`config.mk`:
```
export PLATFORM = ihp-sg13g2
export DESIGN_NAME = div16s_seq
export DESIGN_NICKNAME = d
export VERILOG_FILES = /design/src/rtl/div_pkg.sv /design/src/rtl/div_restore_step.sv /design/src/rtl/div16s_seq.sv
export SDC_FILE = /design/constraint.sdc
export NUM_CORES = 1
export LEC_CHECK = 0
export BUFFER_PORTS_ARGS = -buffer_cell sg13g2_buf_2
export CAP_MARGIN = 20
export CELL_PAD_IN_SITES_DETAIL_PLACEMENT = 0
export CELL_PAD_IN_SITES_GLOBAL_PLACEMENT = 1
export CORE_MARGIN = 18
export CORE_UTILIZATION = 40
export DETAILED_ROUTE_END_ITERATION = 10
export PLACE_DENSITY = 0.72
export SYNTH_ARGS = -nofsm -noshare
export SYNTH_HDL_FRONTEND = slang
export SYNTH_HIERARCHICAL = 1
export SYNTH_SLANG_ARGS = --single-unit
export TNS_END_PERCENT = 30
```
`constraint.sdc`:
```
create_clock -name clk -period 4.2 [get_ports clk]
set_input_delay 0.84 -clock clk [delete_from_list [all_inputs] [get_ports clk]]
set_output_delay 0.84 -clock clk [all_outputs]
set_load 0.01 [all_outputs]
```
`src/rtl/div_pkg.sv`:
```
// Shared definitions for the sequential signed divider.
//   DIV_W   : default operand / quotient / remainder width
//   state_t : controller states
//   QMAX    : positive saturation value of the quotient
//   QMIN    : negative saturation value of the quotient
//   CNT_W   : width of the iteration counter (counts 2*DIV_W steps)
package div_pkg;

  localparam int DIV_W = 8;

  typedef enum logic [1:0] {
    IDLE = 2'd0,
    CALC = 2'd1,
    FIX  = 2'd2,
    DONE = 2'd3
  } state_t;

  localparam logic [DIV_W-1:0] QMAX = 8'h7F;
  localparam logic [DIV_W-1:0] QMIN = 8'h80;

  localparam int CNT_W = $clog2(2 * DIV_W);

endpackage

```
`src/rtl/div_restore_step.sv`:
```
// One restoring-division iteration, purely combinational.
// Ports:
//   rem_in  : partial remainder before the step (always < dvs)
//   bit_in  : next dividend bit, shifted into the remainder LSB
//   dvs     : divisor magnitude (W+1 bits so that 2^(W-1) is representable)
//   rem_out : partial remainder after the step
//   q_bit   : quotient bit produced by the step
module div_restore_step #(
  parameter int W = 8
) (
  input  logic [W:0] rem_in,
  input  logic       bit_in,
  input  logic [W:0] dvs,
  output logic [W:0] rem_out,
  output logic       q_bit
);

  // The shifted remainder is below 2*dvs, so the trial difference lies in
  // [-dvs, dvs) and one extra sign bit is enough to hold it.
  logic signed [W+1:0] diff;

  assign diff    = signed'({rem_in, bit_in}) - signed'({1'b0, dvs});
  assign q_bit   = (diff >= 0);
  assign rem_out = q_bit ? diff[W:0] : {rem_in[W-1:0], bit_in};

endmodule

```
`src/rtl/div16s_seq.sv`:
```
// Sequential signed divider: 2*W-bit signed dividend by W-bit signed divisor,
// restoring division on magnitudes, one quotient bit per clock.
// Optional build macro: DIV_APPROX_EN -- clears the low APPROX_LSBS bits of
// the dividend magnitude before dividing (mirrors the approximate multiplier).
// Ports:
//   clk, rst    : clock, synchronous active-high reset
//   in_valid    : operands valid          in_ready  : idle, operands accepted
//   A           : dividend (2*W, signed)  B         : divisor (W, signed)
//   out_valid   : result valid            out_ready : consumer takes result
//   Q, R        : quotient / remainder (W, signed)
//   ovf         : quotient saturated      dz        : divide by zero
module div16s_seq
  import div_pkg::*;
#(
  parameter int W = DIV_W
`ifdef DIV_APPROX_EN
  ,
  parameter int APPROX_LSBS = 4
`endif
) (
  input  logic             clk,
  input  logic             rst,
  input  logic             in_valid,
  output logic             in_ready,
  input  logic [2*W-1:0]   A,
  input  logic [W-1:0]     B,
  output logic             out_valid,
  input  logic             out_ready,
  output logic [W-1:0]     Q,
  output logic [W-1:0]     R,
  output logic             ovf,
  output logic             dz
);

  localparam int DW = 2 * W;
  localparam int CW = (W == DIV_W) ? CNT_W : $clog2(2 * W);

  localparam logic [W-1:0] SAT_POS = (W == DIV_W) ? W'(QMAX) : {1'b0, {(W-1){1'b1}}};
  localparam logic [W-1:0] SAT_NEG = (W == DIV_W) ? W'(QMIN) : {1'b1, {(W-1){1'b0}}};

  // Largest quotient magnitudes that still fit for each result sign.
  localparam logic [DW:0] QPOS_LIM = (DW+1)'((1 << (W-1)) - 1);
  localparam logic [DW:0] QNEG_LIM = (DW+1)'(1 << (W-1));

`ifdef DIV_APPROX_EN
  localparam logic [DW:0] APPROX_MASK = ~((DW+1)'((1 << APPROX_LSBS) - 1));
`endif

  function automatic logic [W-1:0] sat_q(input logic neg);
    return neg ? SAT_NEG : SAT_POS;
  endfunction

  function automatic logic [W-1:0] apply_sign(input logic [W-1:0] mag, input logic neg);
    return neg ? (~mag + 1'b1) : mag;
  endfunction

  state_t state, state_nxt;

  logic [CW-1:0] cnt;
  logic [DW-1:0] dvd_sh;   // remaining dividend bits, MSB first
  logic [DW-1:0] quo_lo;   // quotient bits produced by the CALC steps
  logic          quo_hi;   // quotient bit 2*W, resolved at capture
  logic [W:0]    rem;
  logic [W:0]    b_mag;
  logic          q_neg;
  logic          r_neg;

  logic [W-1:0]  q_r;
  logic [W-1:0]  r_r;
  logic          ovf_r;
  logic          dz_r;

  logic               accept;
  logic signed [DW:0] a_ext;
  logic [DW:0]        a_mag;
  logic [DW:0]        a_mag_eff;
  logic signed [W:0]  b_ext;
  logic [W:0]         b_mag_c;
  logic               b_zero;
  logic               top_fit;
  logic [W:0]         rem_init;
  logic [W:0]         rem_nxt;
  logic               q_bit;
  logic [DW:0]        q_mag;
  logic               q_ovf;

  assign accept = in_valid && in_ready;

  // Magnitudes are one bit wider than the operands so that the most
  // negative inputs (-2^(2W-1), -2^(W-1)) do not wrap.
  assign a_ext   = {A[DW-1], A};
  assign a_mag   = A[DW-1] ? -a_ext : a_ext;
  assign b_ext   = {B[W-1], B};
  assign b_mag_c = B[W-1] ? -b_ext : b_ext;
  assign b_zero  = (B == '0);

`ifdef DIV_APPROX_EN
  assign a_mag_eff = a_mag & APPROX_MASK;
`else
  assign a_mag_eff = a_mag;
`endif

  // Only 2*W steps run, so the magnitude's top bit (set only for -2^(2W-1))
  // is divided at capture: it yields a quotient bit exactly when |B| == 1,
  // otherwise it simply seeds the partial remainder.
  assign top_fit  = a_mag_eff[DW] && (b_mag_c == (W+1)'(1));
  assign rem_init = {{W{1'b0}}, a_mag_eff[DW] && !top_fit};

  div_restore_step #(.W(W)) u_step (
    .rem_in  (rem),
    .bit_in  (dvd_sh[DW-1]),
    .dvs     (b_mag),
    .rem_out (rem_nxt),
    .q_bit   (q_bit)
  );

  assign q_mag = {quo_hi, quo_lo};
  assign q_ovf = q_neg ? (q_mag > QNEG_LIM) : (q_mag > QPOS_LIM);

  // Controller
  always_ff @(posedge clk) begin
    if (rst) state <= IDLE;
    else     state <= state_nxt;
  end

  always_comb begin
    state_nxt = state;
    case (state)
      IDLE: if (accept) state_nxt = b_zero ? DONE : CALC;
      CALC: if (cnt == '0) state_nxt = FIX;
      FIX:  state_nxt = DONE;
      DONE: if (out_ready) state_nxt = IDLE;
      default: state_nxt = IDLE;
    endcase
  end

  assign in_ready  = (state == IDLE) && !rst;
  assign out_valid = (state == DONE);

  // Working registers: capture in IDLE, one restoring step per CALC cycle
  always_ff @(posedge clk) begin
    case (state)
      IDLE: begin
        if (accept) begin
          dvd_sh <= a_mag_eff[DW-1:0];
          quo_hi <= top_fit;
          quo_lo <= '0;
          rem    <= rem_init;
          b_mag  <= b_mag_c;
          q_neg  <= A[DW-1] ^ B[W-1];
          r_neg  <= A[DW-1];
          cnt    <= CW'(DW - 1);
        end
      end
      CALC: begin
        rem    <= rem_nxt;
        dvd_sh <= {dvd_sh[DW-2:0], 1'b0};
        quo_lo <= {quo_lo[DW-2:0], q_bit};
        cnt    <= cnt - 1'b1;
      end
      default: ;
    endcase
  end

  // Result registers: divide-by-zero resolves at capture, normal results in FIX
  always_ff @(posedge clk) begin
    if (rst) begin
      q_r   <= '0;
      r_r   <= '0;
      ovf_r <= 1'b0;
      dz_r  <= 1'b0;
    end else if (state == IDLE && accept && b_zero) begin
      q_r   <= sat_q(A[DW-1]);
      r_r   <= A[W-1:0];
      ovf_r <= 1'b0;
      dz_r  <= 1'b1;
    end else if (state == FIX) begin
      q_r   <= q_ovf ? sat_q(q_neg) : apply_sign(quo_lo[W-1:0], q_neg);
      // rem < |B| <= 2^(W-1), so its magnitude always fits in W bits
      r_r   <= apply_sign(rem[W-1:0], r_neg);
      ovf_r <= q_ovf;
      dz_r  <= 1'b0;
    end
  end

  assign Q   = q_r;
  assign R   = r_r;
  assign ovf = ovf_r;
  assign dz  = dz_r;

endmodule

```
==> summary.txt, run 1 <==
Outcome
  • Run status: finished, violations left
  • Violated checks: max-fanout violations

Place
  • I/O Buffers: 47
  • DP Area: ~9000 um^2
  • Placer congestion estimate: ~0.5
  • Hpwl dp: 12.00 mm
  • Dpl ws: 1.830 ns

Setup path
  • Cells along the critical path: buf_2 -> or4_1 -> or3_1 -> nor4_2 -> buf_1 -> nor2_2 -> a221oi_1
  • Crit path DAT: 2.22 ns
  • Delay of the slowest critical-path stage: 0.31 ns
  • Startpoint types: input pin
  • Max Fanout on Critical Path: 8
  • FF-to-FF Start: b_mag[0]
  • Crit. End Element: flop
  • CP max-delay cell: nor4_2
  • CP required: roughly 4.3 ns
  • Crit path kind: in2reg
  • Critical path origin: B[1]

Cells and area
  • Area delta synth->final: 21.69%
  • Nets: around 700
  • Share of cells above drive strength 1: around an eighth
  • Antenna cells: 0
  • Final Core Density: 49.57%
  • Finished Cell Area: about 9800 um^2

STA
  • Tmin final: 2.077 ns
  • Pins over their fanout limit: 1
  • Final Hold Viols: 0
  • Hold_ws: 0.2907 ns
  • Final setup vio count: 0
  • Fmax: 481.4 MHz
  • Final Cycle Share: 49.46%
  • Worst-Margin Slew: 0.5484 ns
  • Final Worst Setup Slack: 2.123 ns
  • Clk_skew: 0.004693 ns
  • TNS Setup: 0 ns
  • RSZ-0062 raised after global routing: false
  • Relative slew slack: 78.13%
  • Slew Limit Fails: 0

CTS
  • CTS tree: done
  • H-tree depth: 4
  • Worst-skew pair later-pin latency: 0.29 ns
  • Clock root buffer: buf_8
  • Number of gates resized after cts: 0
  • CTS buffer count: 17
  • Postcts setup bufs: 0
  • Sinks on Clock Net: 75
  • Clock-pin slew on the worst setup and hold paths: 0.03 ns
  • Clock Tree Buf Depth: 2
  • # hold bufs at CTS: 0

Min path
  • Min-Delay Path Class: reg2reg
  • HP Start: dvd_sh[2]

GRT
  • First-pass GRT wire length: 24.67 mm
  • Congestion Overflow GR: 0
  • Total GRT Usage: 6.779%
  • Pin count of the biggest net entering global routing: 17
  • Vias in the first global route: 4010
  • Initial antenna violation count: 0

Synthesis
  • Synth Cell Area: 8040 um^2
  • Post-synthesis sequential area ratio: 45.71%
  • Synth Warn #: 4
  • Syn Inst Count: 526
  • Top cell type's share of synthesized area: 45.71%
  • Yosys top cell by area: dfrbpq_1
  • Dominant cells by area after synthesis: dfrbpq_1 46%, o21ai_1 5.6%, a22oi_1 5.3%
  • Post-synth top cells: 75 x dfrbpq_1, 58 x inv_1, 51 x nand2_1, 50 x o21ai_1, 39 x a22oi_1
  • Netlist cell types: 37
  • Most common cell in the netlist: dfrbpq_1
  • Syn Area/Cell: 15.28 um^2
  • Top_reg_cell synth: dfrbpq_1
  • Yosys reg bits: between 70 and 80

Die
  • Core region area: 19740 um^2
  • I/O Pins: 48
  • Die area: about 32000 um^2
  • FP Rows: 37
  • Die boundary width: 177.8 um
  • Tapcells: 0
  • Initial Utilization: 40.73%
  • Chip height: 177.8 um

Run
  • Max Cap Violations: 0

Power and ir drop
  • Max IR drop VDD: ~2.9 mV
  • Power Dens Cells: between 200 and 300 nW/um^2
  • Leakage: 0.6637 uW

Detailed routing
  • Routed WL: 15.30 mm
  • Via density: 5.752
  • DR DRC count: 0
  • Drt initial violations: 143
  • Vias: 3877
  • Number of routed nets with antenna violations: 0
  • Drt pass-1 iters: 4
  • Wire per inst: 22.71 um
through the flow:
| stage | std cells | total power, uW |
|---|---|---|
| final | 674 | 2503 |
| after global routing | 674 | 2625 |
| after CTS | 674 | 2518 |
| after detailed placement | 652 | 1693 |
| after global placement | 652 | 1681 |
| after floorplan | 601 | 1581 |
report_power, final:
part / internal [uW] / switching, uW / total, uW
Clock: 573 / 243 / 816
Combinational: 223 / 280 / 503
Sequential: 1110 / 71.7 / 1180
Total: 1910 / 595 / 2500
final timing paths:
check | to | slack (ns) | depth (start not counted)
hold reg to reg | dvd_sh[2] | 0.29 | 2
hold / removal | dvd_sh[2] | 0.29 | 2
setup / recovery | Q[2] | 2.12 | 7
setup reg to reg | rem[4] | 2.51 | 10
flip-flops by register name, indices dropped and copies added (netlist names):
register,count
dvd_sh,16
quo_lo,16
rem,9
Q,8
R,8
b_mag,8
cnt,4
state,2
dz,1
ovf,1
q_neg,1
r_neg,1
cells by family after synthesis:
kind of cell	share of synthesized area (%)
AO/OA/AOI/OAI	19.01
XOR/XNOR	7.584
buffers and inverters	6.501
flip-flops	45.71
multiplexers	0.6772
other	0.1806
AND/OR/NAND/NOR	20.34
cell type report:
cell class / instances / area [um^2]
clock buffers: 17 / 749.3
clock inverters: 5 / 27.22
fillers: 1202 / 9954
inverters: 58 / 315.7
multi-input cells: 367 / 3828
flip-flops and latches: 75 / 3674
tie cells: 77 / 558.8
repair buffers: 75 / 629.6
per-layer routing:
metal | routed length, um | vias up | global-route usage [%]
Metal5 | 0 | - | 0
Metal4 | 198 | 0 | 0
Metal3 | 6707 | 65 | 10.56
Metal2 | 8398 | 1700 | 17.31
Metal1 | - | 2112 | -
cell usage in the layout (no fill, tap or decap), drive strengths merged, types with 21 or more instances in the layout:
cell	synthesis	routed
a22oi	39	39
nand2	53	53
xnor2	25	25
tiehi	1	75
a21oi	29	29
dfrbpq	75	75
nor3	21	21
buf	24	92
nor2	31	31
inv	58	63
o21ai	50	50
critical path: cells and delay by family:
kind	cells	cell delay (ns)
AOI/OAI and AO/OA	1	0.20
buffers and inverters	2	0.30
and+or+nand+nor	4	0.88
(Power assumes the default switching activity.)
==> run 2, diff against run 1 <==
- PLACE_DENSITY: 0.72 -> 0.75
- clock period: 4.2 -> 1.9 ns (I/O delays scaled with it)
==> summary.txt, run 2 (synthesized netlist as in run 1, its figures left out) <==
Setup path
  • Crit. End Element: flop
  • Delay of the slowest critical-path stage: 0.26 ns
  • Max Fanout on Critical Path: 7
  • CP max-delay cell: dfrbpq_1
  • CP required: 2.08 ns
  • Worst path bufs/invs: 2
  • Critical path origin: rem[1]
  • Startpoint types: flop
  • Crit path kind: reg2reg
  • FF-to-FF Start: rem[1]
  • Crit path DAT: 1.89 ns
  • Delay-heaviest family, CP: simple AND/OR/NAND/NOR gates
  • Cells along the critical path: inv_1 -> a221oi_1 -> a21oi_2 -> nor4_1 -> nor4_2 -> and2_1 -> nor3_1 -> xnor2_1 -> a22oi_1 -> inv_1
  • CP most frequent cell: inv_1

Power and ir drop
  • Max IR drop VDD: approximately 8.1 mV
  • Power Dens Cells: 563.5 nW/um^2
  • Leakage: 0.6592 uW

Cells and area
  • Register area: 3674 um^2
  • Area delta synth->final: 22.16%
  • Antenna cells: 0
  • Fillcell total: ~1200
  • Share of cells above drive strength 1: 12.08%
  • Multi-input gate area: 3828 um^2
  • Biggest regs: dvd_sh (16), quo_lo (16), rem (9)
  • Final Core Density: between 40 and 50%
  • Most frequent cells in the layout: 75 x dfrbpq_1, 75 x tiehi, 63 x inv_1
  • Nets: 704

STA
  • Final Hold Viols: 0
  • Clk_skew: 0.01315 ns
  • Fmax: ~600 MHz
  • Worst-Margin Slew: 0.3796 ns
  • Pins over their fanout limit: 1
  • Relative slew slack: 84.86%
  • Slew Limit Fails: 0
  • TNS Setup: 0 ns
  • RSZ-0062 raised after global routing: false
  • Final setup vio count: 0
  • Tmin final: 1.710 ns
  • Final Cycle Share: 90.02%

Detailed routing
  • DR DRC count: 0
  • Routed WL: 15.04 mm
  • Number of routed nets with antenna violations: 0
  • Drt pass-1 iters: 4
  • Vias: 3877
  • Wire per inst: approximately 22 um
  • Drt initial violations: 163
  • Via density: 5.710

CTS
  • # hold bufs at CTS: 0
  • Number of gates resized after cts: 0
  • Worst-skew pair later-pin latency: 0.30 ns
  • CTS tree: done
  • CTS buffer count: 17
  • Sinks on Clock Net: 75
  • Postcts setup bufs: 0
  • H-tree depth: 4
  • Clock root buffer: buf_8
  • Clock Tree Buf Depth: 2
  • Clock-pin slew on the worst setup and hold paths: 0.03 ns

Die
  • Core region area: between 15000 and 20000 um^2
  • Initial Utilization: 40.73%
  • Tapcells: 0
  • Die area: 31600 um^2
  • I/O Pins: 48
  • Die boundary width: about 180 um
  • FP Rows: 37
  • Chip height: between 150 and 200 um

Run
  • Max Cap Violations: 0

Outcome
  • Run status: finished, violations left
  • Violated checks: max-fanout violations

GRT
  • Initial antenna violation count: 0
  • Vias in the first global route: approximately 3900
  • Congestion Overflow GR: 0
  • First-pass GRT wire length: 24.34 mm
  • Pin count of the biggest net entering global routing: 17
  • Total GRT Usage: 6.735%

Min path
  • HP Start: out_ready
  • Min-Delay Path Class: in2reg

Place
  • Hpwl dp: 11.93 mm
  • Placer congestion estimate: 0.5132
  • I/O Buffers: 47
-- run 2: path summary, 6_finish.rpt --
check             cells past startpoint        end  slack [ns]
hold / removal                        2   state[0]        0.23
setup reg to reg                     10     rem[3]        0.19
hold reg to reg                       2  dvd_sh[1]        0.29
setup / recovery                     10     rem[3]        0.19
-- run 2: stage by stage --
step / power [uW] / hold WS, ns / instances / setup WS, ns / instance area, um^2
2_1_floorplan: 3496 / 0.2633 / 601 / 0.4287 / 8584
3_3_place_gp: 3702 / 0.2750 / 657 / 0.1587 / 9045
3_5_place_dp: 3737 / 0.2801 / 657 / 0.1224 / 9045
4_1_cts: 5566 / 0.2297 / 679 / 0.2077 / 9821
5_1_grt: 5805 / 0.1867 / 679 / 0.03338 / 9821
6_report: 5534 / 0.2336 / 679 / 0.1896 / 9821
-- run 2: layer usage --
metal / track usage, % / wire [um]
Metal2: 17.15 / 8184
Metal4: 0 / 276
Metal3: 10.52 / 6577
Metal5: 0 / 0
-- run 2: cell type report --
| class | instances | share of cell area (%) |
|---|---|---|
| clock buffers | 17 | 7.630 |
| tie cells | 77 | 5.690 |
| repair buffers | 80 | 6.798 |
| clock inverters | 5 | 0.2771 |
| flip-flops and latches | 75 | 37.41 |
| multi-input cells | 367 | 38.98 |
| inverters | 58 | 3.214 |
-- run 2: report_power, final --
part / total [uW] / switching [uW] / internal, uW
registers: 2620 / 156 / 2460
clock network: 1810 / 541 / 1270
logic: 1110 / 617 / 494
total: 5530 / 1310 / 4220
==> run 3, diff against run 2 <==
- CORE_UTILIZATION: 40 -> 43
- PLACE_DENSITY: 0.75 -> 0.8
==> summary.txt, run 3 (synthesized netlist as in run 1, its figures left out) <==
Power and ir drop
  • Leakage: 0.5705 uW
  • Max IR drop VDD: 7.537 mV
  • Power Dens Cells: 505.6 nW/um^2

Die
  • Die area: between 20000 and 30000 um^2
  • Chip height: 172.7 um
  • Die boundary width: roughly 170 um
  • Initial Utilization: 44.58%
  • FP Rows: 35
  • I/O Pins: 48
  • Tapcells: 0
  • Core region area: 18040 um^2

Setup path
  • Cells along the critical path: inv_1 -> a221oi_1 -> a21oi_2 -> nor4_1 -> nor4_2 -> and2_1 -> nor3_1 -> xnor2_1 -> a22oi_1 -> inv_1
  • CP max-delay cell: dfrbpq_1
  • CP Depth: 10
  • Max Fanout on Critical Path: 7
  • Crit. End Element: flop
  • Worst path bufs/invs: 2
  • CP most frequent cell: inv_1
  • Delay of the slowest critical-path stage: 0.26 ns
  • CP required: approximately 2.1 ns
  • Critical path origin: rem[1]
  • Crit path kind: reg2reg
  • Delay-heaviest family, CP: simple AND/OR/NAND/NOR gates
  • Crit path DAT: 1.89 ns
  • Startpoint types: flop
  • FF-to-FF Start: rem[1]
  • Worst r2r path cells: 10

GRT
  • Vias in the first global route: 3984
  • Initial antenna violation count: 0
  • First-pass GRT wire length: 24.36 mm
  • Congestion Overflow GR: 0
  • Pin count of the biggest net entering global routing: 17
  • Total GRT Usage: 7.092%

STA
  • Hold_ws: 0.2021 ns
  • TNS Setup: 0 ns
  • Final Hold Viols: 0
  • Tmin final: 1.684 ns
  • Pins over their fanout limit: 1
  • Final setup vio count: 0
  • Final Worst Setup Slack: about 0.22 ns
  • Final Cycle Share: 88.63%
  • Relative slew slack: 83.23%
  • Fmax: 593.9 MHz
  • RSZ-0062 raised after global routing: false
  • Worst-Margin Slew: 0.4204 ns
  • Clk_skew: 0.009057 ns
  • Slew Limit Fails: 0

CTS
  • Postcts setup bufs: 0
  • Worst-skew pair later-pin latency: 0.33 ns
  • # hold bufs at CTS: 0
  • CTS buffer count: 17
  • CTS tree: done
  • Clock-pin slew on the worst setup and hold paths: 0.03 ns
  • Clock Tree Buf Depth: 2
  • Clock root buffer: buf_4
  • H-tree depth: 4
  • Number of gates resized after cts: 0
  • Sinks on Clock Net: 75

Detailed routing
  • Routed wl Metal4: between 200 and 250 um
  • Drt initial violations: between 150 and 200
  • DR DRC count: 0
  • Vias: 3954
  • Via density: 5.806
  • Routed Metal2 length: 8.292 mm
  • Drt pass-1 iters: 4
  • Number of routed nets with antenna violations: 0
  • Routed WL: 15.16 mm
  • Wire per inst: 22.26 um
  • Total length of routed Metal3 wires: between 6 and 7 mm

Place
  • Hpwl dp: 11.88 mm
  • I/O Buffers: 47
  • Dpl ws: 0.06973 ns
  • Placer congestion estimate: 0.5012

Outcome
  • Violated checks: max-fanout violations
  • Run status: finished, violations left

Cells and area
  • Antenna cells: 0
  • Most frequent cells in the layout: 75 x dfrbpq_1, 75 x tiehi, 63 x inv_1
  • Share of cells above drive strength 1: between 10% and 20%
  • Final Core Density: between 50% and 60%
  • Biggest regs: dvd_sh (16), quo_lo (16), rem (9)
  • Nets: 706
  • Area delta synth->final: 17.92%
  • Fillcell total: roughly 1100

Min path
  • Worst Hold Depth: 2
  • Min-Delay Path Class: in2reg
  • HP Start: out_ready

Run
  • Max Cap Violations: 0
## run 3: final cells by class
class | instances | area (um^2) | share of cell area [%]
multi-input cells | 367 | 3828 | 40.38
flip-flops and latches | 75 | 3674 | 38.76
repair buffers | 82 | 684.0 | 7.215
tie cells | 77 | 558.8 | 5.895
clock buffers | 17 | 391.9 | 4.134
inverters | 58 | 315.7 | 3.330
clock inverters | 5 | 27.22 | 0.2871
## run 3: per-layer routing
layer / up-vias / global-route usage, %
Metal5: - / 0
Metal4: 2 / 0
Metal3: 66 / 11.25
Metal2: 1761 / 17.84
Metal1: 2125 / -
## run 3: path summary, 6_finish.rpt
kind	endpoint	slack, ns
worst max-delay path	rem[1]	0.22
worst min-delay path	state[1]	0.20
worst max register to register	rem[1]	0.22
worst min register to register	dvd_sh[1]	0.29
## run 3: report_power, final
group / internal [uW] / switching, uW
clock: 641 / 424
sequential: 2460 / 159
combinational: 493 / 619
total: 3590 / 1200
## run 3: through the flow
stage,instances,power (uW),area (um^2)
CTS,681,4827,9480
global placement,659,3710,9061
floorplan,601,3496,8584
detailed placement,659,3742,9061
global route,681,5073,9480
finish,681,4794,9480
